<file path="src/rtl/zmodem_rx_pkg.sv">
// Shared state encoding, error codes and framing constants for the receive frame sequencer.
package zmodem_rx_pkg;

    typedef enum logic [1:0] {
        HUNT    = 2'd0,
        HEADER  = 2'd1,
        PAYLOAD = 2'd2,
        DRAIN   = 2'd3
    } state_t;

    localparam logic [1:0] ERR_NONE    = 2'd0;
    localparam logic [1:0] ERR_LEN     = 2'd1;
    localparam logic [1:0] ERR_OVERRUN = 2'd2;
    localparam logic [1:0] ERR_TIMEOUT = 2'd3;

    localparam int SYMS_PER_BLK = 64;
    localparam int SYM_CNT_W    = $clog2(SYMS_PER_BLK);
    localparam int HDR_SYMS     = 8;
    localparam int SYNC_SYMS    = 16;

    // Number of differing bits between two 32-bit words.
    function automatic logic [5:0] hamming32(input logic [31:0] a, input logic [31:0] b);
        logic [31:0] diff;
        logic [5:0]  cnt;
        diff = a ^ b;
        cnt  = 6'd0;
        for (int i = 0; i < 32; i++) begin
            cnt = cnt + {5'd0, diff[i]};
        end
        return cnt;
    endfunction

endpackage

</file>
<file path="src/rtl/sync_correlator.sv">
// Sliding 16-symbol sync detector; the match pulse follows the completing symbol by one cycle.
module sync_correlator
    import zmodem_rx_pkg::*;
#(
    parameter logic [31:0] SYNC_WORD = 32'hD391_7A2C,
    parameter int unsigned SYNC_TOL  = 0
) (
    input  logic       clk,
    input  logic       reset_n,
    input  logic       enable,
    input  logic [1:0] symbol_in,
    input  logic       symbol_valid,
    output logic       match
);

    logic [29:0] hist_r;
    logic [4:0]  fill_r;
    logic        match_r;
    logic [31:0] hist_next_s;
    logic        hit_s;

    // Candidate window including this cycle's symbol, compared against the sync word.
    always_comb begin
        hist_next_s = {hist_r, symbol_in};
        hit_s       = 1'b0;
        if (enable && symbol_valid && (fill_r >= 5'(SYNC_SYMS - 1)) &&
            (hamming32(hist_next_s, SYNC_WORD) <= 6'(SYNC_TOL))) begin
            hit_s = 1'b1;
        end else begin
            hit_s = 1'b0;
        end
    end

    // History shift register; disabling wipes it so the zeroed window can never match.
    always_ff @(posedge clk or negedge reset_n) begin
        if (!reset_n) begin
            hist_r  <= 30'd0;
            fill_r  <= 5'd0;
            match_r <= 1'b0;
        end else if (!enable) begin
            hist_r  <= 30'd0;
            fill_r  <= 5'd0;
            match_r <= 1'b0;
        end else begin
            match_r <= hit_s;
            if (symbol_valid) begin
                hist_r <= hist_next_s[29:0];
                if (fill_r != 5'(SYNC_SYMS)) begin
                    fill_r <= fill_r + 5'd1;
                end
            end
        end
    end

    assign match = match_r;

endmodule

</file>
<file path="src/rtl/rx_frame_sequencer.sv">
// Receive-side frame controller: sync hunt, block-count header, gated payload forwarding,
// decryptor handshake supervision and abort/flush handling.
module rx_frame_sequencer
    import zmodem_rx_pkg::*;
#(
    parameter logic [31:0] SYNC_WORD   = 32'hD391_7A2C,
    parameter int unsigned SYNC_TOL    = 0,
    parameter int unsigned MAX_BLOCKS  = 1024,
    parameter int unsigned TIMEOUT_CYC = 4096
) (
    input  logic        clk,
    input  logic        reset_n,
    input  logic [1:0]  symbol_in,
    input  logic        symbol_valid,
    output logic [1:0]  des_symbol_in,
    output logic        des_symbol_valid,
    output logic        des_flush,
    input  logic        des_block_valid,
    input  logic        dec_ready,
    output logic        frame_active,
    output logic [15:0] frame_len,
    output logic [15:0] blocks_done,
    output logic        frame_done,
    output logic        frame_err,
    output logic [1:0]  err_code
);

    localparam int IDLE_W = $clog2(TIMEOUT_CYC);

    state_t                state_r;
    logic [2:0]            hdr_cnt_r;
    logic [13:0]           hdr_shift_r;
    logic [SYM_CNT_W-1:0]  sym_cnt_r;
    logic [15:0]           blk_idx_r;
    logic                  blk_pending_r;
    logic [IDLE_W-1:0]     idle_cnt_r;

    logic [1:0]            des_symbol_in_r;
    logic                  des_symbol_valid_r;
    logic                  des_flush_r;
    logic                  frame_active_r;
    logic [15:0]           frame_len_r;
    logic [15:0]           blocks_done_r;
    logic                  frame_done_r;
    logic                  frame_err_r;
    logic [1:0]            err_code_r;

    logic                  match_s;
    logic                  hunt_en_s;
    logic                  hs_s;
    logic [15:0]           len_s;
    logic                  len_bad_s;
    logic                  hdr_last_s;
    logic                  blk_last_s;
    logic                  idle_hit_s;
    logic                  abort_s;
    logic [1:0]            abort_code_s;

    // The correlator stays enabled only while hunting and not already reporting a lock.
    assign hunt_en_s = (state_r == HUNT) && !match_s;

    sync_correlator #(
        .SYNC_WORD (SYNC_WORD),
        .SYNC_TOL  (SYNC_TOL)
    ) u_sync (
        .clk          (clk),
        .reset_n      (reset_n),
        .enable       (hunt_en_s),
        .symbol_in    (symbol_in),
        .symbol_valid (symbol_valid),
        .match        (match_s)
    );

    assign hs_s       = des_block_valid && dec_ready && blk_pending_r;
    assign len_s      = {hdr_shift_r, symbol_in};
    assign len_bad_s  = (len_s == 16'd0) || (len_s > 16'(MAX_BLOCKS));
    assign hdr_last_s = (hdr_cnt_r == 3'(HDR_SYMS - 1));
    assign blk_last_s = (sym_cnt_r == SYM_CNT_W'(SYMS_PER_BLK - 1));
    assign idle_hit_s = (idle_cnt_r == IDLE_W'(TIMEOUT_CYC - 1));

    // Abort decision for this cycle; activity in the same cycle always beats the timeout.
    always_comb begin
        abort_s      = 1'b0;
        abort_code_s = ERR_NONE;
        case (state_r)
            HEADER: begin
                if (symbol_valid) begin
                    if (hdr_last_s && len_bad_s) begin
                        abort_s      = 1'b1;
                        abort_code_s = ERR_LEN;
                    end else begin
                        abort_s      = 1'b0;
                        abort_code_s = ERR_NONE;
                    end
                end else if (idle_hit_s) begin
                    abort_s      = 1'b1;
                    abort_code_s = ERR_TIMEOUT;
                end else begin
                    abort_s      = 1'b0;
                    abort_code_s = ERR_NONE;
                end
            end
            PAYLOAD: begin
                if (symbol_valid) begin
                    if (blk_pending_r && !hs_s) begin
                        abort_s      = 1'b1;
                        abort_code_s = ERR_OVERRUN;
                    end else begin
                        abort_s      = 1'b0;
                        abort_code_s = ERR_NONE;
                    end
                end else if (idle_hit_s) begin
                    abort_s      = 1'b1;
                    abort_code_s = ERR_TIMEOUT;
                end else begin
                    abort_s      = 1'b0;
                    abort_code_s = ERR_NONE;
                end
            end
            DRAIN: begin
                if (!hs_s && idle_hit_s) begin
                    abort_s      = 1'b1;
                    abort_code_s = ERR_TIMEOUT;
                end else begin
                    abort_s      = 1'b0;
                    abort_code_s = ERR_NONE;
                end
            end
            default: begin
                abort_s      = 1'b0;
                abort_code_s = ERR_NONE;
            end
        endcase
    end

    // Frame state machine with all outputs registered; abort handling overrides the state branches.
    always_ff @(posedge clk or negedge reset_n) begin
        if (!reset_n) begin
            state_r            <= HUNT;
            hdr_cnt_r          <= 3'd0;
            hdr_shift_r        <= 14'd0;
            sym_cnt_r          <= '0;
            blk_idx_r          <= 16'd0;
            blk_pending_r      <= 1'b0;
            idle_cnt_r         <= '0;
            des_symbol_in_r    <= 2'd0;
            des_symbol_valid_r <= 1'b0;
            des_flush_r        <= 1'b0;
            frame_active_r     <= 1'b0;
            frame_len_r        <= 16'd0;
            blocks_done_r      <= 16'd0;
            frame_done_r       <= 1'b0;
            frame_err_r        <= 1'b0;
            err_code_r         <= ERR_NONE;
        end else begin
            des_symbol_valid_r <= 1'b0;
            des_flush_r        <= 1'b0;
            frame_done_r       <= 1'b0;
            frame_err_r        <= 1'b0;

            if (hs_s) begin
                blk_pending_r <= 1'b0;
                blocks_done_r <= blocks_done_r + 16'd1;
            end

            case (state_r)
                HUNT: begin
                    idle_cnt_r <= '0;
                    if (match_s) begin
                        state_r        <= HEADER;
                        frame_active_r <= 1'b1;
                        err_code_r     <= ERR_NONE;
                        blocks_done_r  <= 16'd0;
                        // A symbol arriving alongside the match pulse is already header symbol 0.
                        hdr_shift_r    <= {12'd0, symbol_in};
                        hdr_cnt_r      <= symbol_valid ? 3'd1 : 3'd0;
                    end
                end
                HEADER: begin
                    if (symbol_valid) begin
                        idle_cnt_r  <= '0;
                        hdr_shift_r <= len_s[13:0];
                        hdr_cnt_r   <= hdr_cnt_r + 3'd1;
                        if (hdr_last_s) begin
                            frame_len_r <= len_s;
                            state_r     <= PAYLOAD;
                            sym_cnt_r   <= '0;
                            blk_idx_r   <= 16'd0;
                        end
                    end else begin
                        idle_cnt_r <= idle_cnt_r + IDLE_W'(1);
                    end
                end
                PAYLOAD: begin
                    if (symbol_valid) begin
                        idle_cnt_r         <= '0;
                        des_symbol_in_r    <= symbol_in;
                        des_symbol_valid_r <= 1'b1;
                        if (blk_last_s) begin
                            sym_cnt_r     <= '0;
                            blk_pending_r <= 1'b1;
                            if (blk_idx_r == (frame_len_r - 16'd1)) begin
                                state_r <= DRAIN;
                            end else begin
                                blk_idx_r <= blk_idx_r + 16'd1;
                            end
                        end else begin
                            sym_cnt_r <= sym_cnt_r + SYM_CNT_W'(1);
                        end
                    end else begin
                        idle_cnt_r <= idle_cnt_r + IDLE_W'(1);
                    end
                end
                DRAIN: begin
                    if (hs_s) begin
                        idle_cnt_r     <= '0;
                        frame_done_r   <= 1'b1;
                        frame_active_r <= 1'b0;
                        state_r        <= HUNT;
                    end else begin
                        idle_cnt_r <= idle_cnt_r + IDLE_W'(1);
                    end
                end
                default: begin
                    state_r <= HUNT;
                end
            endcase

            if (abort_s) begin
                state_r            <= HUNT;
                frame_err_r        <= 1'b1;
                err_code_r         <= abort_code_s;
                des_flush_r        <= 1'b1;
                frame_active_r     <= 1'b0;
                blk_pending_r      <= 1'b0;
                des_symbol_valid_r <= 1'b0;
                idle_cnt_r         <= '0;
            end
        end
    end

    assign des_symbol_in    = des_symbol_in_r;
    assign des_symbol_valid = des_symbol_valid_r;
    assign des_flush        = des_flush_r;
    assign frame_active     = frame_active_r;
    assign frame_len        = frame_len_r;
    assign blocks_done      = blocks_done_r;
    assign frame_done       = frame_done_r;
    assign frame_err        = frame_err_r;
    assign err_code         = err_code_r;

endmodule

</file>
<file path="config.mk">
export PLATFORM = asap7
export DESIGN_NAME = rx_frame_sequencer
export DESIGN_NICKNAME = d
export VERILOG_FILES = /design/src/rtl/zmodem_rx_pkg.sv /design/src/rtl/sync_correlator.sv /design/src/rtl/rx_frame_sequencer.sv
export SDC_FILE = /design/constraint.sdc
export NUM_CORES = 1
export LEC_CHECK = 0
export ABC_AREA = 0
export BUFFER_PORTS_ARGS = -buffer_cell BUFx4_ASAP7_75t_R
export CAP_MARGIN = 20
export CORE_MARGIN = 1
export CORE_UTILIZATION = 50
export CORNER = BC
export DETAILED_ROUTE_END_ITERATION = 8
export PLACE_DENSITY = 0.81
export SLEW_MARGIN = 20
export SYNTH_ARGS = -nofsm -noshare
export SYNTH_HDL_FRONTEND = slang
export SYNTH_HIERARCHICAL = 1
export SYNTH_MINIMUM_KEEP_SIZE = 0
export SYNTH_SLANG_ARGS = --single-unit
</file>
<file path="constraint.sdc">
# times in ps, capacitances in fF
create_clock -name clk -period 1130 [get_ports clk]
set_clock_uncertainty 15 [all_clocks]
set_input_delay 226 -clock clk [delete_from_list [all_inputs] [get_ports clk]]
set_output_delay 226 -clock clk [all_outputs]
set_load 2 [all_outputs]
</file>
==> results of run 1 <==
routing by layer:
layer | track usage | vias up
M6 | 0 | 0
M5 | 0.0176 | 0
M7 | 0 | -
M3 | 0.181 | 559
M1 | - | 2817
M2 | 0.221 | 4369
M4 | 0.0321 | 46
cell families after synthesis:
logic type	share of synthesized area
and+or+nand+nor	0.248
AOI/OAI and AO/OA	0.163
xor gates and xnor gates	0.0430
adders and majority gates	0.0325
DFF	0.436
other	0.000775
buffers and inverters	0.0757
area by class of cell:
| type | instances | area [um2] | area share |
|---|---|---|---|
| tie | 130 | 5.69 | 0.0441 |
| clock buffer | 20 | 3.85 | 0.0299 |
| timing repair buffer | 49 | 5.44 | 0.0422 |
| clock inverter | 12 | 1.59 | 0.0123 |
| sequential | 130 | 49.3 | 0.382 |
| tap | 110 | 3.21 | 0.0249 |
| multi-input combinational | 509 | 55.0 | 0.427 |
| inverter | 110 | 4.86 | 0.0377 |
registers in the layout, summed over array words and instances (netlist names), 2 cells and up:
| signal | count |
|---|---|
| u_sync/hist_r | 30 |
| blk_idx_r | 16 |
| blocks_done | 16 |
| frame_len | 16 |
| hdr_shift_r | 14 |
| idle_cnt_r | 12 |
| sym_cnt_r | 6 |
| u_sync/fill_r | 5 |
| hdr_cnt_r | 3 |
| des_symbol_in | 2 |
| err_code | 2 |
| state_r | 2 |
through the flow:
stage | utilization | hold WS (ps)
after global placement | 0.553 | 26.0
after floorplan | - | 24.6
after detailed placement | 0.553 | 27.4
after global routing | 0.580 | 28.6
final | 0.580 | 27.7
after CTS | 0.577 | 27.6
power groups by stage:
stage | Combinational [uW] | Clock (uW) | Sequential (uW)
global placement | 257 | 0 | 225
floorplan | 245 | 0 | 213
global route | 283 | 190 | 224
finish | 269 | 183 | 222
CTS | 269 | 184 | 222
detailed placement | 263 | 0 | 225
how the worst min path moves through the flow:
stage	start	end	slack, ps	cells past startpoint
6_report	hdr_shift_r[12]$_DFFE_PN0P_	hdr_shift_r[12]$_DFFE_PN0P_	28	1
5_1_grt	hdr_shift_r[13]$_DFFE_PN0P_	hdr_shift_r[13]$_DFFE_PN0P_	29	1
4_1_cts	hdr_shift_r[13]$_DFFE_PN0P_	hdr_shift_r[13]$_DFFE_PN0P_	28	1
3_5_place_dp	hdr_shift_r[13]$_DFFE_PN0P_	hdr_shift_r[13]$_DFFE_PN0P_	27	1
3_3_place_gp	hdr_shift_r[13]$_DFFE_PN0P_	hdr_shift_r[13]$_DFFE_PN0P_	26	1
2_1_floorplan	hdr_shift_r[13]$_DFFE_PN0P_	hdr_shift_r[13]$_DFFE_PN0P_	25	1
cells in the mapped netlist, drive strengths merged, types with 2 or more instances:
cell type    n
DFFASRHQN  130
INV        110
NAND2       81
OR3         54
BUF         42
OA21        41
AND3        39
OA211       39
AO21        34
AND2        33
OAI21       30
FA          18
NOR2        17
XNOR2       17
OR2         16
OR4         16
AND4        14
XOR2        13
AND5        10
OR5         10
AOI21        7
NOR3         4
AOI22        3
AO221        2
AO32         2
AOI221       2
NAND3        2
TIEHI        2
==> results by stage, run 1 <==
Power and ir drop:
- In this run the power spent charging and discharging nets is 267 uW.
- The internal power component is 408 uW.
- The switching part of the total power is 0.395.
- The share of total power dissipated in the clock network is 0.272.
- The logic gate share of total power is 0.399.
- Overall power consumption after layout is estimated at 675 uW.
- Of the total power, registers draw 0.330.
- Dividing total power by cell area gives a power density of 5230 nW/um2.
- The largest vdd supply drop is 2.86 mV.
- For this design the static power due to leakage is 0.0664 uW.

Critical path:
- The slowest stage of the critical path is the AO32x1_ASAP7_75t_R cell.
- The kind of cell with the highest combined delay along the critical path is compound AO/OA/AOI/OAI gates.
- The type of origin of the critical path is an input port.
- The cell type with the highest occurrence count on the critical path is AO32x1_ASAP7_75t_R.
- Walking the worst path, the cells encountered are BUFx4 -> INVx1 -> AND2x2 -> AO32x1 -> AO32x1 -> OR3x1 -> OA211x2 -> NAND2x1.
- The largest stage delay on the critical path is 55 ps.
- Counting buffers and inverters, the worst setup path is 8 cells deep.
- The number of cells on the worst reg-to-reg path is 9.
- The critical path in this run is classified as input port to flop.
- The end point of the critical path is frame_active$_DFFE_PN0P_.
- The worst register-to-register path has a setup slack of 693 ps.
- Tracing the worst setup path back leads to its startpoint at symbol_valid.
- The number of buffer and inverter instances along the worst setup path is 2.
- The endpoint kind of the worst setup timing path is a flop.
- The maximum fanout count along the critical path is 53.
- At the worst endpoint, the required time is 1157 ps.
- The startpoint of the lowest-slack register-to-register path is u_sync/hist_r[21]$_DFFE_PN0P_.
- The worst register-to-register path ends at u_sync/match$_DFF_PN0_.
- The arrival time at the worst endpoint is 489 ps.

Clock tree:
- Buffers inserted to repair hold after CTS numbered 0.
- The clock buffer count from CTS is 17.
- Clock latency on the worst-skew pair, taken at its later pin, is 62 ps.
- The clock passes through at most 2 buffers.
- After clock tree synthesis, the clock-pin slew on the worst setup and hold paths is 13 ps.
- The number of levels in the clock H-tree is 4.
- The total clock sinks is 130.
- The post-CTS resize count is 0.
- The TritonCTS clock tree is built.
- The post-CTS setup buffer count is 0.
- The clock root buffer is BUFx4_ASAP7_75t_R.

Global routing:
- Entering global routing, the biggest net connects 131 pins.
- The first global-routing pass estimated 3.41 mm of wire.
- The via count of the first global-routing pass is 6937.
- For this run the aggregate overflow at the end of global routing stands at 0.
- In the global route stage, overall resource usage came out at 0.0915.

Logic synthesis:
- Dividing the synthesized area by the synthesized cell count gives 0.142 um2.
- Of the synthesized area, sequential elements account for 0.436.
- The cell area that synthesis handed to floorplanning was 113 um2.
- The number of warning messages in the yosys log is 33.
- Of all cell types, the one taking the most synthesized area is DFFASRHQNx1_ASAP7_75t_R.
- The fraction of registers with async set or reset after synthesis is 1.00.
- Synthesis produced 793 cells.
- The synthesized design contains 130 register bits.
- The top cell type's share of synthesized area is 0.436.
- The synthesized netlist contains 42 unique library cells.
- Yosys attributes the largest share of cell area to DFFASRHQNx1_ASAP7_75t_R 44%, NAND2x1_ASAP7_75t_R 6.3%, INVx1_ASAP7_75t_R 4.2%, OR3x1_ASAP7_75t_R 4.2%, OA211x2_ASAP7_75t_R 4.0%.
- The prevailing post-synth register cell is DFFASRHQNx1_ASAP7_75t_R.

Drt:
- The average via count per standard cell is 7.28.
- Summed over all nets, wire length on M4 after detailed routing comes to 269 um.
- Detailed routing inserted a total of 7791 vias.
- Dividing the detail-routed wire length by the instance count gives 1.99 um.
- The detailed-router iteration count before antenna repair is 4.
- The uppermost metal layer occupied by signal nets is M5.
- For this run, design rule violations remaining after detail routing come to 0.
- For this block, wires on M2 add up to 735 um.
- The detail route stage leaves a number of antenna-violating nets equal to 0.
- The number of design-rule violations left by the first detailed-router iteration is 204.
- The routed design uses 1.08 mm of M3 wire.
- Summed over all layers, the routed wires come to 2.12 mm.

Floorplan:
- The width of the chip is 17.0 um.
- After floorplanning, the core was divided into 55 placement rows.
- The area inside the core boundary is 222 um2.
- During I/O placement, the number of pins put on the boundary was 48.
- The die covers 290 um2.
- The initial standard-cell utilization of the core is 0.508.
- The die span in y is 17.0 um.

Finish:
- The library cells used most frequently in the layout, excluding fill and tap cells, are 130 x DFFASRHQNx1_ASAP7_75t_R, 130 x TIEHIx1_ASAP7_75t_R, 109 x INVx1_ASAP7_75t_R.
- The count of cells in the finished layout, fillers not included, comes to 1070.
- Compared with the post-synthesis result, the final layout area differs by 14.2%.
- The number of nets in the layout is 972.
- The fraction of final layout cells with drive strength greater than 1 is 0.270.
- 0 antenna diodes ended up in the layout.
- The number of inserted filler cells in the final layout is 1078.
- After routing the design area is 129 um2.

Run status:
- The run finished with clean final reports.

STA:
- The time the final worst path needs with I/O delays and setup is 463 ps.
- Across all setup checks in the final design, the least slack found is 667 ps.
- The hold violation total from the final report is 0.
- Dividing the final minimum period by the clock period gives 0.409.
- The pin slew with the least headroom to its limit is 191 ps.
- The maximum clock rate is 2.16 GHz.
- The remaining max-slew budget at the tightest pin is 0.403.
- The total count of max-transition violations in the final report is 0.
- Setup repair after global routing left no endpoint under its margin.
- Setup violations remaining at the end of the flow were counted as 0.
- In the final timing run, aggregate negative setup slack is 0 ps.

Placed design:
- After detailed placement, the total cell area comes to 123 um2.
- Before CTS, the worst setup slack after placement is 610 ps.
- The number of buffer cells added on primary ports is 47.
- The cell count after placement is 1036.
- Detailed placement ended at an HPWL of 1.50 mm.
- The final weighted congestion of routability-driven global placement is 0.589.

Job:
- The count of max-cap constraint violations is 0.

Hold path:
- The class of the most critical hold timing path is flop to flop.
No activity file was read; power rests on OpenSTA's default activity.
==> inputs of run 2 (changes only) <==
--- a/config.mk
+++ b/config.mk
@@ -12,7 +12,7 @@
 export CORE_UTILIZATION = 50
 export CORNER = BC
 export DETAILED_ROUTE_END_ITERATION = 8
-export PLACE_DENSITY = 0.81
+export PLACE_DENSITY = 0.84
 export SLEW_MARGIN = 20
 export SYNTH_ARGS = -nofsm -noshare
 export SYNTH_HDL_FRONTEND = slang
==> constraint.sdc (replaced) <==
# times in ps, capacitances in fF
create_clock -name clk -period 409 [get_ports clk]
set_clock_uncertainty 15 [all_clocks]
set_input_delay 81.8 -clock clk [delete_from_list [all_inputs] [get_ports clk]]
set_output_delay 81.8 -clock clk [all_outputs]
set_load 2 [all_outputs]
==> results by stage, run 2 (synthesized netlist as in run 1, its figures left out) <==
Clock tree:
- The clock insertion delay at the later pin of the skew report is 67 ps (+5 ps).
- The total clock sinks came to 130 (unchanged).
- The hold buffer count at CTS is 0 (unchanged).
- The number of levels in the clock H-tree was 4 (unchanged).
- CTS placed an instance of BUFx4_ASAP7_75t_R at the clock tree root.
- The maximum buffer depth of the clock tree is 2 (unchanged).
- The TritonCTS clock tree is built.
- The post-CTS setup buffer count came to 0 (unchanged).
- The clock transition at the registers of the reported paths is 14 ps (about the same).
- The clock buffer count from CTS is 17 (unchanged).

Drt:
- The total number of vias is 7788 (-0.039%).
- The routed length on M2 was 764 um (+3.9%).
- The number of nets with antenna violations after routing is 0 (unchanged).
- The DRC violation count after routing came to 0 (unchanged).
- The detailed-router iteration count before antenna repair is 4 (unchanged).
- The number of design-rule violations left by the first detailed-router iteration is 255 (+25%).
- The sum of M3 wire segment lengths after detailed routing is 1.05 mm (-3.3%).
- The wire length per cell after detailed routing was 1.97 um (-0.61%).
- The average via count per standard cell came to 7.25 (-0.41%).
- The wire length on M4 is 271 um (+0.74%).
- The final routed wirelength across all metal layers was 2.12 mm (-0.24%).

STA:
- The final worst setup slack is 4.56 ps (-663 ps).
- The maximum clock rate is 2.47 GHz.
- The remaining max-slew budget at the tightest pin is 0.224 (-0.179).
- Setup repair after global routing could not meet its margin everywhere.
- The number of endpoints failing setup at the final stage is 0 (unchanged).
- The hold violation total from the final report is 0 (unchanged).
- Dividing the final minimum period by the clock period gives 0.989.
- The final sum of negative setup slack was 0 ps (unchanged).
- The smallest clock period supported by the final layout is computed as 404 ps.
- The total count of max-transition violations in the final report came to 0 (unchanged).
- The pin slew with the least headroom to its limit is 248 ps (+57.4 ps).

Global routing:
- The overall global routing resource usage was 0.0915 (about the same).
- The global-route congestion overflow total was 0 (unchanged).
- The via count of the first global-routing pass is 7008 (+1.0%).
- The first-pass GRT wire length is 3.42 mm (+0.23%).
- The pin count of the biggest net entering global routing is 103 (-21%).

Floorplan:
- The width of the chip is 17.0 um (unchanged).
- The die span in y is 17.0 um (unchanged).
- The standard-cell row count came to 55 (unchanged).
- The die outline area is 290 um2 (unchanged).
- The area inside the core boundary is 222 um2 (unchanged).
- The I/O pin total is 48 (unchanged).
- The initial standard-cell utilization of the core is 0.508 (unchanged).

Finish:
- The number of inserted filler cells in the final layout is 1080 (+0.19%).
- The most flop-heavy register is u_sync/hist_r.
- The fraction of final layout cells with drive strength greater than 1 was 0.275 (+0.00510).
- The number of nets in the layout is 976 (+0.41%).
- The number of flip-flops under the largest register name came to 30 (unchanged).
- The antenna diode count is 0 (unchanged).
- In the layout the commonest cells are 130 x DFFASRHQNx1_ASAP7_75t_R, 130 x TIEHIx1_ASAP7_75t_R, 107 x INVx1_ASAP7_75t_R.
- From synthesis to final layout, the design area changed by 14.6%.

Power and ir drop:
- The part of the power in the clock network is 0.272 (about the same).
- The areal power density over the cells came to 14200 nW/um2 (+170%).
- The logic gate share of total power is 0.394 (-0.005).
- The switching part of the total power is 0.398 (+0.00308).
- The fraction of power consumed by sequential logic is 0.334 (+0.004).
- The power dissipated by switching net loads came to 733 uW (+170%).
- The largest vdd supply drop was 8.12 mV (+180%).
- The leakage power is 0.0663 uW (-0.14%).
- The internal power component is 1110 uW (+170%).

Placed design:
- The worst slack at placement came to -6.80 ps (-617 ps).
- The total half-perimeter wirelength after legalization and detailed placement was 1.48 mm (-1.6%).
- The number of buffer cells added on primary ports came to 47 (unchanged).
- The final weighted congestion of routability-driven global placement came to 0.578 (-2.0%).

Critical path:
- The arrival time at the worst endpoint is 436 ps (-53 ps).
- The maximum fanout count along the critical path was 2 (-96%).
- Grouping stages by cell kind, the critical path spends the most delay in adder cells.
- The worst endpoint required time is 441 ps (-716 ps).
- The cell type with the highest occurrence count on the critical path is FAx1_ASAP7_75t_R.
- The setup path with the least slack is of type flop to flop.
- STA classifies the critical path endpoint as a flop.
- The largest stage delay on the critical path is 57 ps (+2 ps).
- For this design, the slowest cell found on the critical path is FAx1_ASAP7_75t_R.
- The number of buffer and inverter instances along the worst setup path was 2 (unchanged).
- Traced cell by cell, the critical path runs through INVx1 -> FAx1 -> FAx1 -> FAx1 -> FAx1 -> FAx1 -> INVx1 -> AND4x1 -> AND4x2.
- The worst setup path is launched from a flop.

Job:
- The count of max-cap constraint violations is 0 (unchanged).

Hold path:
- The min-delay analysis places its worst path in the category input port to asynchronous set/reset pin.

Run status:
- The flow ran to the end, and the final reports show no timing, DRC or antenna violations.
## run 2: cell types whose count changed in the layout (fill, tap and decap cells not counted), moves of 2 or more
| cell | delta |
|---|---|
| INVx2_ASAP7_75t_R | +2 |
| BUFx3_ASAP7_75t_R | +5 |
| INVx1_ASAP7_75t_R | -2 |
| BUFx16f_ASAP7_75t_R | -2 |
| INVx4_ASAP7_75t_R | -3 |
| CKINVDCx5p33_ASAP7_75t_R | +2 |
## run 2: power by group through the flow
stage	registers [uW]	clock network (uW)	logic [uW]
floorplan	588	0	676
global placement	617	0	705
detailed placement	620	0	717
CTS	612	501	725
global route	619	518	759
finish	614	500	725
## run 2: through the flow
stage / hold slack, ps / area [um2] / std cells / utilization / total power, uW
6_report: 21.4 / 129 / 1074 / 0.582 / 1840
5_1_grt: 24.1 / 129 / 1074 / 0.582 / 1900
4_1_cts: 24.9 / 129 / 1074 / 0.582 / 1840
3_5_place_dp: 27.7 / 123 / 1042 / 0.556 / 1340
3_3_place_gp: 25.9 / 123 / 1042 / 0.556 / 1320
2_1_floorplan: 24.6 / 119 / 921 / - / 1260
## run 2: layout make-up
class,instances,area (um2),share of cell area
multi-input cells,509,55.0,0.425
clock inverters,14,2.49,0.0193
clock buffers,18,3.44,0.0266
inverters,110,4.88,0.0378
well taps,110,3.21,0.0248
tie cells,130,5.69,0.0440
flip-flops and latches,130,49.3,0.381
repair buffers,53,5.38,0.0416
## run 2: path summary, 6_finish.rpt
| path | cells after the start | start | slack, ps | endpoint |
|---|---|---|---|---|
| setup / recovery | 9 | u_sync/hist_r[21]$_DFFE_PN0P_ | 5 | u_sync/match$_DFF_PN0_ |
| hold / removal | 1 | reset_n | 21 | blocks_done[7]$_DFF_PN0_ |
| setup reg to reg | 9 | u_sync/hist_r[21]$_DFFE_PN0P_ | 5 | u_sync/match$_DFF_PN0_ |
| hold reg to reg | 1 | hdr_shift_r[13]$_DFFE_PN0P_ | 28 | hdr_shift_r[13]$_DFFE_PN0P_ |
| max in group asynchronous | 2 | reset_n | 241 | u_sync/hist_r[11]$_DFFE_PN0P_ |
| min in group clk | 2 | symbol_in[1] | 25 | hdr_shift_r[1]$_DFFE_PN0P_ |
## run 2: timing repair
| action | in CTS | in global routing |
|---|---|---|
| pin swaps | 3 | 0 |
| resized for setup | 0 | 2 |
| endpoints found under the setup margin | 1 | 1 |
## run 2: layer usage
layer / vias up / share of wire / GRT usage
M1: 2827 / - / -
M2: 4376 / 0.36 / 0.225
M3: 539 / 0.49 / 0.177
M4: 46 / 0.13 / 0.0321
M5: 0 / 0.017 / 0.0180
M6: 0 / 0 / 0
M7: - / 0 / 0
==> inputs of run 3 (changes only) <==
--- a/config.mk
+++ b/config.mk
@@ -13,9 +13,7 @@
 export CORNER = BC
 export DETAILED_ROUTE_END_ITERATION = 8
 export PLACE_DENSITY = 0.84
-export SLEW_MARGIN = 20
+export SLEW_MARGIN = 15
 export SYNTH_ARGS = -nofsm -noshare
 export SYNTH_HDL_FRONTEND = slang
-export SYNTH_HIERARCHICAL = 1
-export SYNTH_MINIMUM_KEEP_SIZE = 0
 export SYNTH_SLANG_ARGS = --single-unit
==> results by stage, run 3 <==
Finish:
- The antenna diode count is 0 (unchanged).
- Relative to the synthesized area, the layout overhead comes to 17.4%.
- The most flop-heavy register is u_sync.hist_r.
- The footprint of the multi-input gates was 50.5 um2 (-8.1%).
- The number of inserted filler cells in the final layout is 1019 (-5.6%).
- The number of nets in the layout is 956 (-2.0%).
- The number of standard cells in the final layout excluding fillers is 1048 (-2.4%).
- The number of flip-flops under the largest register name was 30 (unchanged).
- The total area of sequential cells is 49.3 um2 (unchanged).
- In the layout the commonest cells are 130 x DFFASRHQNx1_ASAP7_75t_R, 130 x TIEHIx1_ASAP7_75t_R, 106 x INVx1_ASAP7_75t_R.
- The fraction of final layout cells with drive strength greater than 1 came to 0.277 (+0.00170).

Drt:
- The wire length on M4 was 181 um (-33%).
- The number of nets with antenna violations after routing is 0 (unchanged).
- The routed length on M2 was 677 um (-11%).
- The detailed-router iteration count before antenna repair is 4 (unchanged).
- The total number of vias is 7175 (-7.9%).
- The final routed wirelength across all metal layers is 1.87 mm (-12%).
- The DRC violation count after routing is 0 (unchanged).
- The wire length per cell after detailed routing is 1.79 um (-9.4%).
- The sum of M3 wire segment lengths after detailed routing was 975 um (-6.7%).
- The average via count per standard cell was 6.85 (-5.6%).
- The number of design-rule violations left by the first detailed-router iteration is 189 (-26%).

Logic synthesis:
- The count of unique library cells instantiated by Yosys is 46 (+9.5%).
- Ranked by total cell area, the synthesized netlist is headed by DFFASRHQNx1_ASAP7_75t_R 46%, NAND2x1_ASAP7_75t_R 6.7%, INVx1_ASAP7_75t_R 4.4%, FAx1_ASAP7_75t_R 4.2%, OA211x2_ASAP7_75t_R 3.9%.
- In the synthesized netlist, the cells that appear most often are 130 x DFFASRHQNx1_ASAP7_75t_R, 109 x INVx1_ASAP7_75t_R, 82 x NAND2x1_ASAP7_75t_R, 43 x AND3x1_ASAP7_75t_R, 39 x OR3x1_ASAP7_75t_R.
- The cell accounting for the most synthesized area is DFFASRHQNx1_ASAP7_75t_R.
- The number of instances in the synthesized netlist is 742 (-6.4%).
- The prevailing post-synth register cell is DFFASRHQNx1_ASAP7_75t_R.
- The fraction of registers with async set or reset after synthesis came to 1.00 (unchanged).
- The number of storage elements in the synthesis netlist came to 130 (unchanged).
- The synthesized area per cell is 0.145 um2 (+1.8%).
- The sequential fraction of the synthesis area is 0.458 (+0.0218).
- The number of warning messages in the yosys log is 1 (-97%).
- The netlist area before placement is 108 um2 (-4.8%).
- The top cell type's share of synthesized area is 0.458 (+0.0218).
- The most common cell in the synthesized netlist is DFFASRHQNx1_ASAP7_75t_R.

Power and ir drop:
- The areal power density over the cells is 21600 nW/um2 (+52%).
- The part of the power in the clock network is 0.187 (-0.085).
- The largest vdd supply drop is 9.75 mV (+20%).
- The power dissipated by switching net loads is 1130 uW (+54%).
- The switching part of the total power is 0.414 (+0.0154).
- The internal power component came to 1600 uW (+45%).
- The fraction of power consumed by sequential logic came to 0.265 (-0.069).
- The leakage power was 0.0645 uW (-2.8%).
- The logic gate share of total power is 0.547 (+0.153).

Critical path:
- The maximum fanout count along the critical path is 2 (unchanged).
- The kind of critical path is flop to flop.
- STA classifies the critical path endpoint as a flop.
- The worst setup path is launched from a flop.
- The worst endpoint required time is 441 ps (about the same).
- The minimum setup slack among reg-to-reg paths is -20 ps (-25 ps).
- The destination of the worst register-to-register timing path is u_sync.match$_DFF_PN0_.
- The arrival time at the worst endpoint is 461 ps (+25 ps).
- In this run the critical register-to-register path is launched from u_sync.hist_r[0]$_DFFE_PN0P_.
- The number of cells on the worst reg-to-reg path was 13 (+4).

STA:
- The final sum of negative setup slack is -20.2 ps (-20.2 ps).
- The worst hold-check slack is 15.4 ps (-6.01 ps).
- The hold violation total from the final report is 0 (unchanged).
- Setup repair after global routing could not meet its margin everywhere.
- The time the final worst path needs with I/O delays and setup is 429 ps (+24.7 ps).
- The final critical-path share of the clock period was 1.05 (+0.0604).
- The final worst setup slack was -20.2 ps (-24.7 ps).
- The total count of max-transition violations in the final report is 0 (unchanged).
- The pin slew with the least headroom to its limit was 161 ps (-86.9 ps).
- The number of endpoints failing setup at the final stage came to 1 (+1).
- The maximum clock rate is 2.33 GHz (-5.8%).
- The remaining max-slew budget at the tightest pin is 0.496 (+0.272).

Placed design:
- The number of buffer cells added on primary ports is 47 (unchanged).
- The final weighted congestion of routability-driven global placement is 0.576 (-0.29%).
- The cell count after placement is 1013 (-2.8%).
- The total half-perimeter wirelength after legalization and detailed placement is 1.37 mm (-7.6%).
- The worst slack at placement was -75.2 ps (-68.4 ps).

Clock tree:
- The maximum buffer depth of the clock tree is 2 (unchanged).
- The clock buffer count from CTS was 17 (unchanged).
- The clock transition at the registers of the reported paths was 11 ps (-2 ps).
- The hold buffer count at CTS was 0 (unchanged).
- The total clock sinks is 130 (unchanged).
- The number of levels in the clock H-tree was 4 (unchanged).
- The clock root buffer is BUFx4_ASAP7_75t_R.
- TritonCTS built the clock tree.
- The clock insertion delay at the later pin of the skew report is 62 ps (-5 ps).

Floorplan:
- The initial standard-cell utilization of the core was 0.504 (-0.00428).
- The die span in y came to 16.7 um (-2.1%).
- The width of the chip is 16.7 um (-2.1%).
- The standard-cell row count is 54 (-1.8%).
- The die outline area is 278 um2 (-4.2%).
- The I/O pin total is 48 (unchanged).
- The area inside the core boundary is 213 um2 (-3.9%).

Run status:
- The flow ran to the end, but the final reports show violations.
- The final reports fail on setup timing.

Global routing:
- The global-route congestion overflow total is 0 (unchanged).
- The first-pass GRT wire length came to 3.11 mm (-9.1%).
- The M3 track utilization from global routing was 0.172 (-0.00486).
- The global-route track usage on M2 is 0.200 (-0.0251).
- The pin count of the biggest net entering global routing is 99 (-3.9%).
- The via count of the first global-routing pass is 6554 (-6.5%).
- The M4 global-route usage is 0.0214 (-0.0106).
- The overall global routing resource usage is 0.0847 (-0.00678).
- After global routing, the most crowded layer is M2.

Hold path:
- The min-delay analysis places its worst path in the category input port to asynchronous set/reset pin.

Job:
- The count of max-cap constraint violations is 0 (unchanged).
-- run 3: kinds of logic (layout without fill, tap and decap cells) --
| group | after synthesis | in the layout | synth area share |
|---|---|---|---|
| simple gates | 269 | 269 | 0.236 |
| buf+inv | 146 | 215 | 0.0716 |
| compound gates | 143 | 143 | 0.146 |
| flops | 130 | 130 | 0.458 |
| xor+xnor | 30 | 30 | 0.0449 |
| fa+ha+maj | 23 | 23 | 0.0430 |
| other cells | 1 | 130 | 0.000407 |
-- run 3: critical path: stages, from the launching register on --
cell,delay [ps]
DFFASRHQNx1_ASAP7_75t_R,45
INVx2_ASAP7_75t_R,9
FAx1_ASAP7_75t_R,32
BUFx3_ASAP7_75t_R,17
XOR2x2_ASAP7_75t_R,26
FAx1_ASAP7_75t_R,31
BUFx3_ASAP7_75t_R,20
FAx1_ASAP7_75t_R,42
FAx1_ASAP7_75t_R,37
BUFx3_ASAP7_75t_R,19
FAx1_ASAP7_75t_R,41
FAx1_ASAP7_75t_R,35
AND4x1_ASAP7_75t_R,25
AND4x1_ASAP7_75t_R,21
-- run 3: through the flow --
step                      cell area (um2)  utilization  total power, uW
after floorplan                       114            -             1940
after global placement                121        0.566             2200
after detailed placement              121        0.566             2220
after CTS                             126        0.590             2750
after global routing                  126        0.592             2840
final                                 126        0.592             2730
-- run 3: routing by layer --
metal / vias up / share of wire
M3: 397 / 0.52
M2: 4075 / 0.36
M5: 0 / 0.021
M6: 0 / 0
M1: 2656 / -
M7: - / 0
M4: 47 / 0.097
-- run 3: cell type report --
type	instances	area share
timing repair buffer	72	0.0571
inverter	111	0.0421
tie	130	0.0450
clock inverter	10	0.00693
tap	108	0.0249
sequential	130	0.390
multi-input combinational	465	0.400
clock buffer	22	0.0337
-- run 3: worst max path at each step --
| stage | from | endpoint | cells after the start |
|---|---|---|---|
| 6_report | u_sync.hist_r[0]$_DFFE_PN0P_ | u_sync.match$_DFF_PN0_ | 13 |
| 5_1_grt | u_sync.hist_r[0]$_DFFE_PN0P_ | u_sync.match$_DFF_PN0_ | 13 |
| 4_1_cts | u_sync.hist_r[0]$_DFFE_PN0P_ | u_sync.match$_DFF_PN0_ | 13 |
| 3_5_place_dp | symbol_in[0] | u_sync.match$_DFF_PN0_ | 14 |
| 3_3_place_gp | symbol_in[0] | u_sync.match$_DFF_PN0_ | 14 |
| 2_1_floorplan | symbol_in[1] | u_sync.match$_DFF_PN0_ | 10 |
-- run 3: what timing repair did --
| item | in CTS | in global routing |
|---|---|---|
| resized for setup | 1 | 0 |
| hold endpoints to repair | 0 | 0 |
| setup endpoints to repair | 1 | 1 |
| setup buffers | 2 | 0 |
| pin swaps | 5 | 2 |
-- run 3: power by group through the flow --
stage | Clock (uW) | Sequential [uW] | Combinational (uW)
floorplan | 0 | 692 | 1250
CTS | 515 | 725 | 1500
detailed placement | 0 | 733 | 1490
global placement | 0 | 730 | 1470
global route | 531 | 736 | 1570
finish | 512 | 726 | 1500
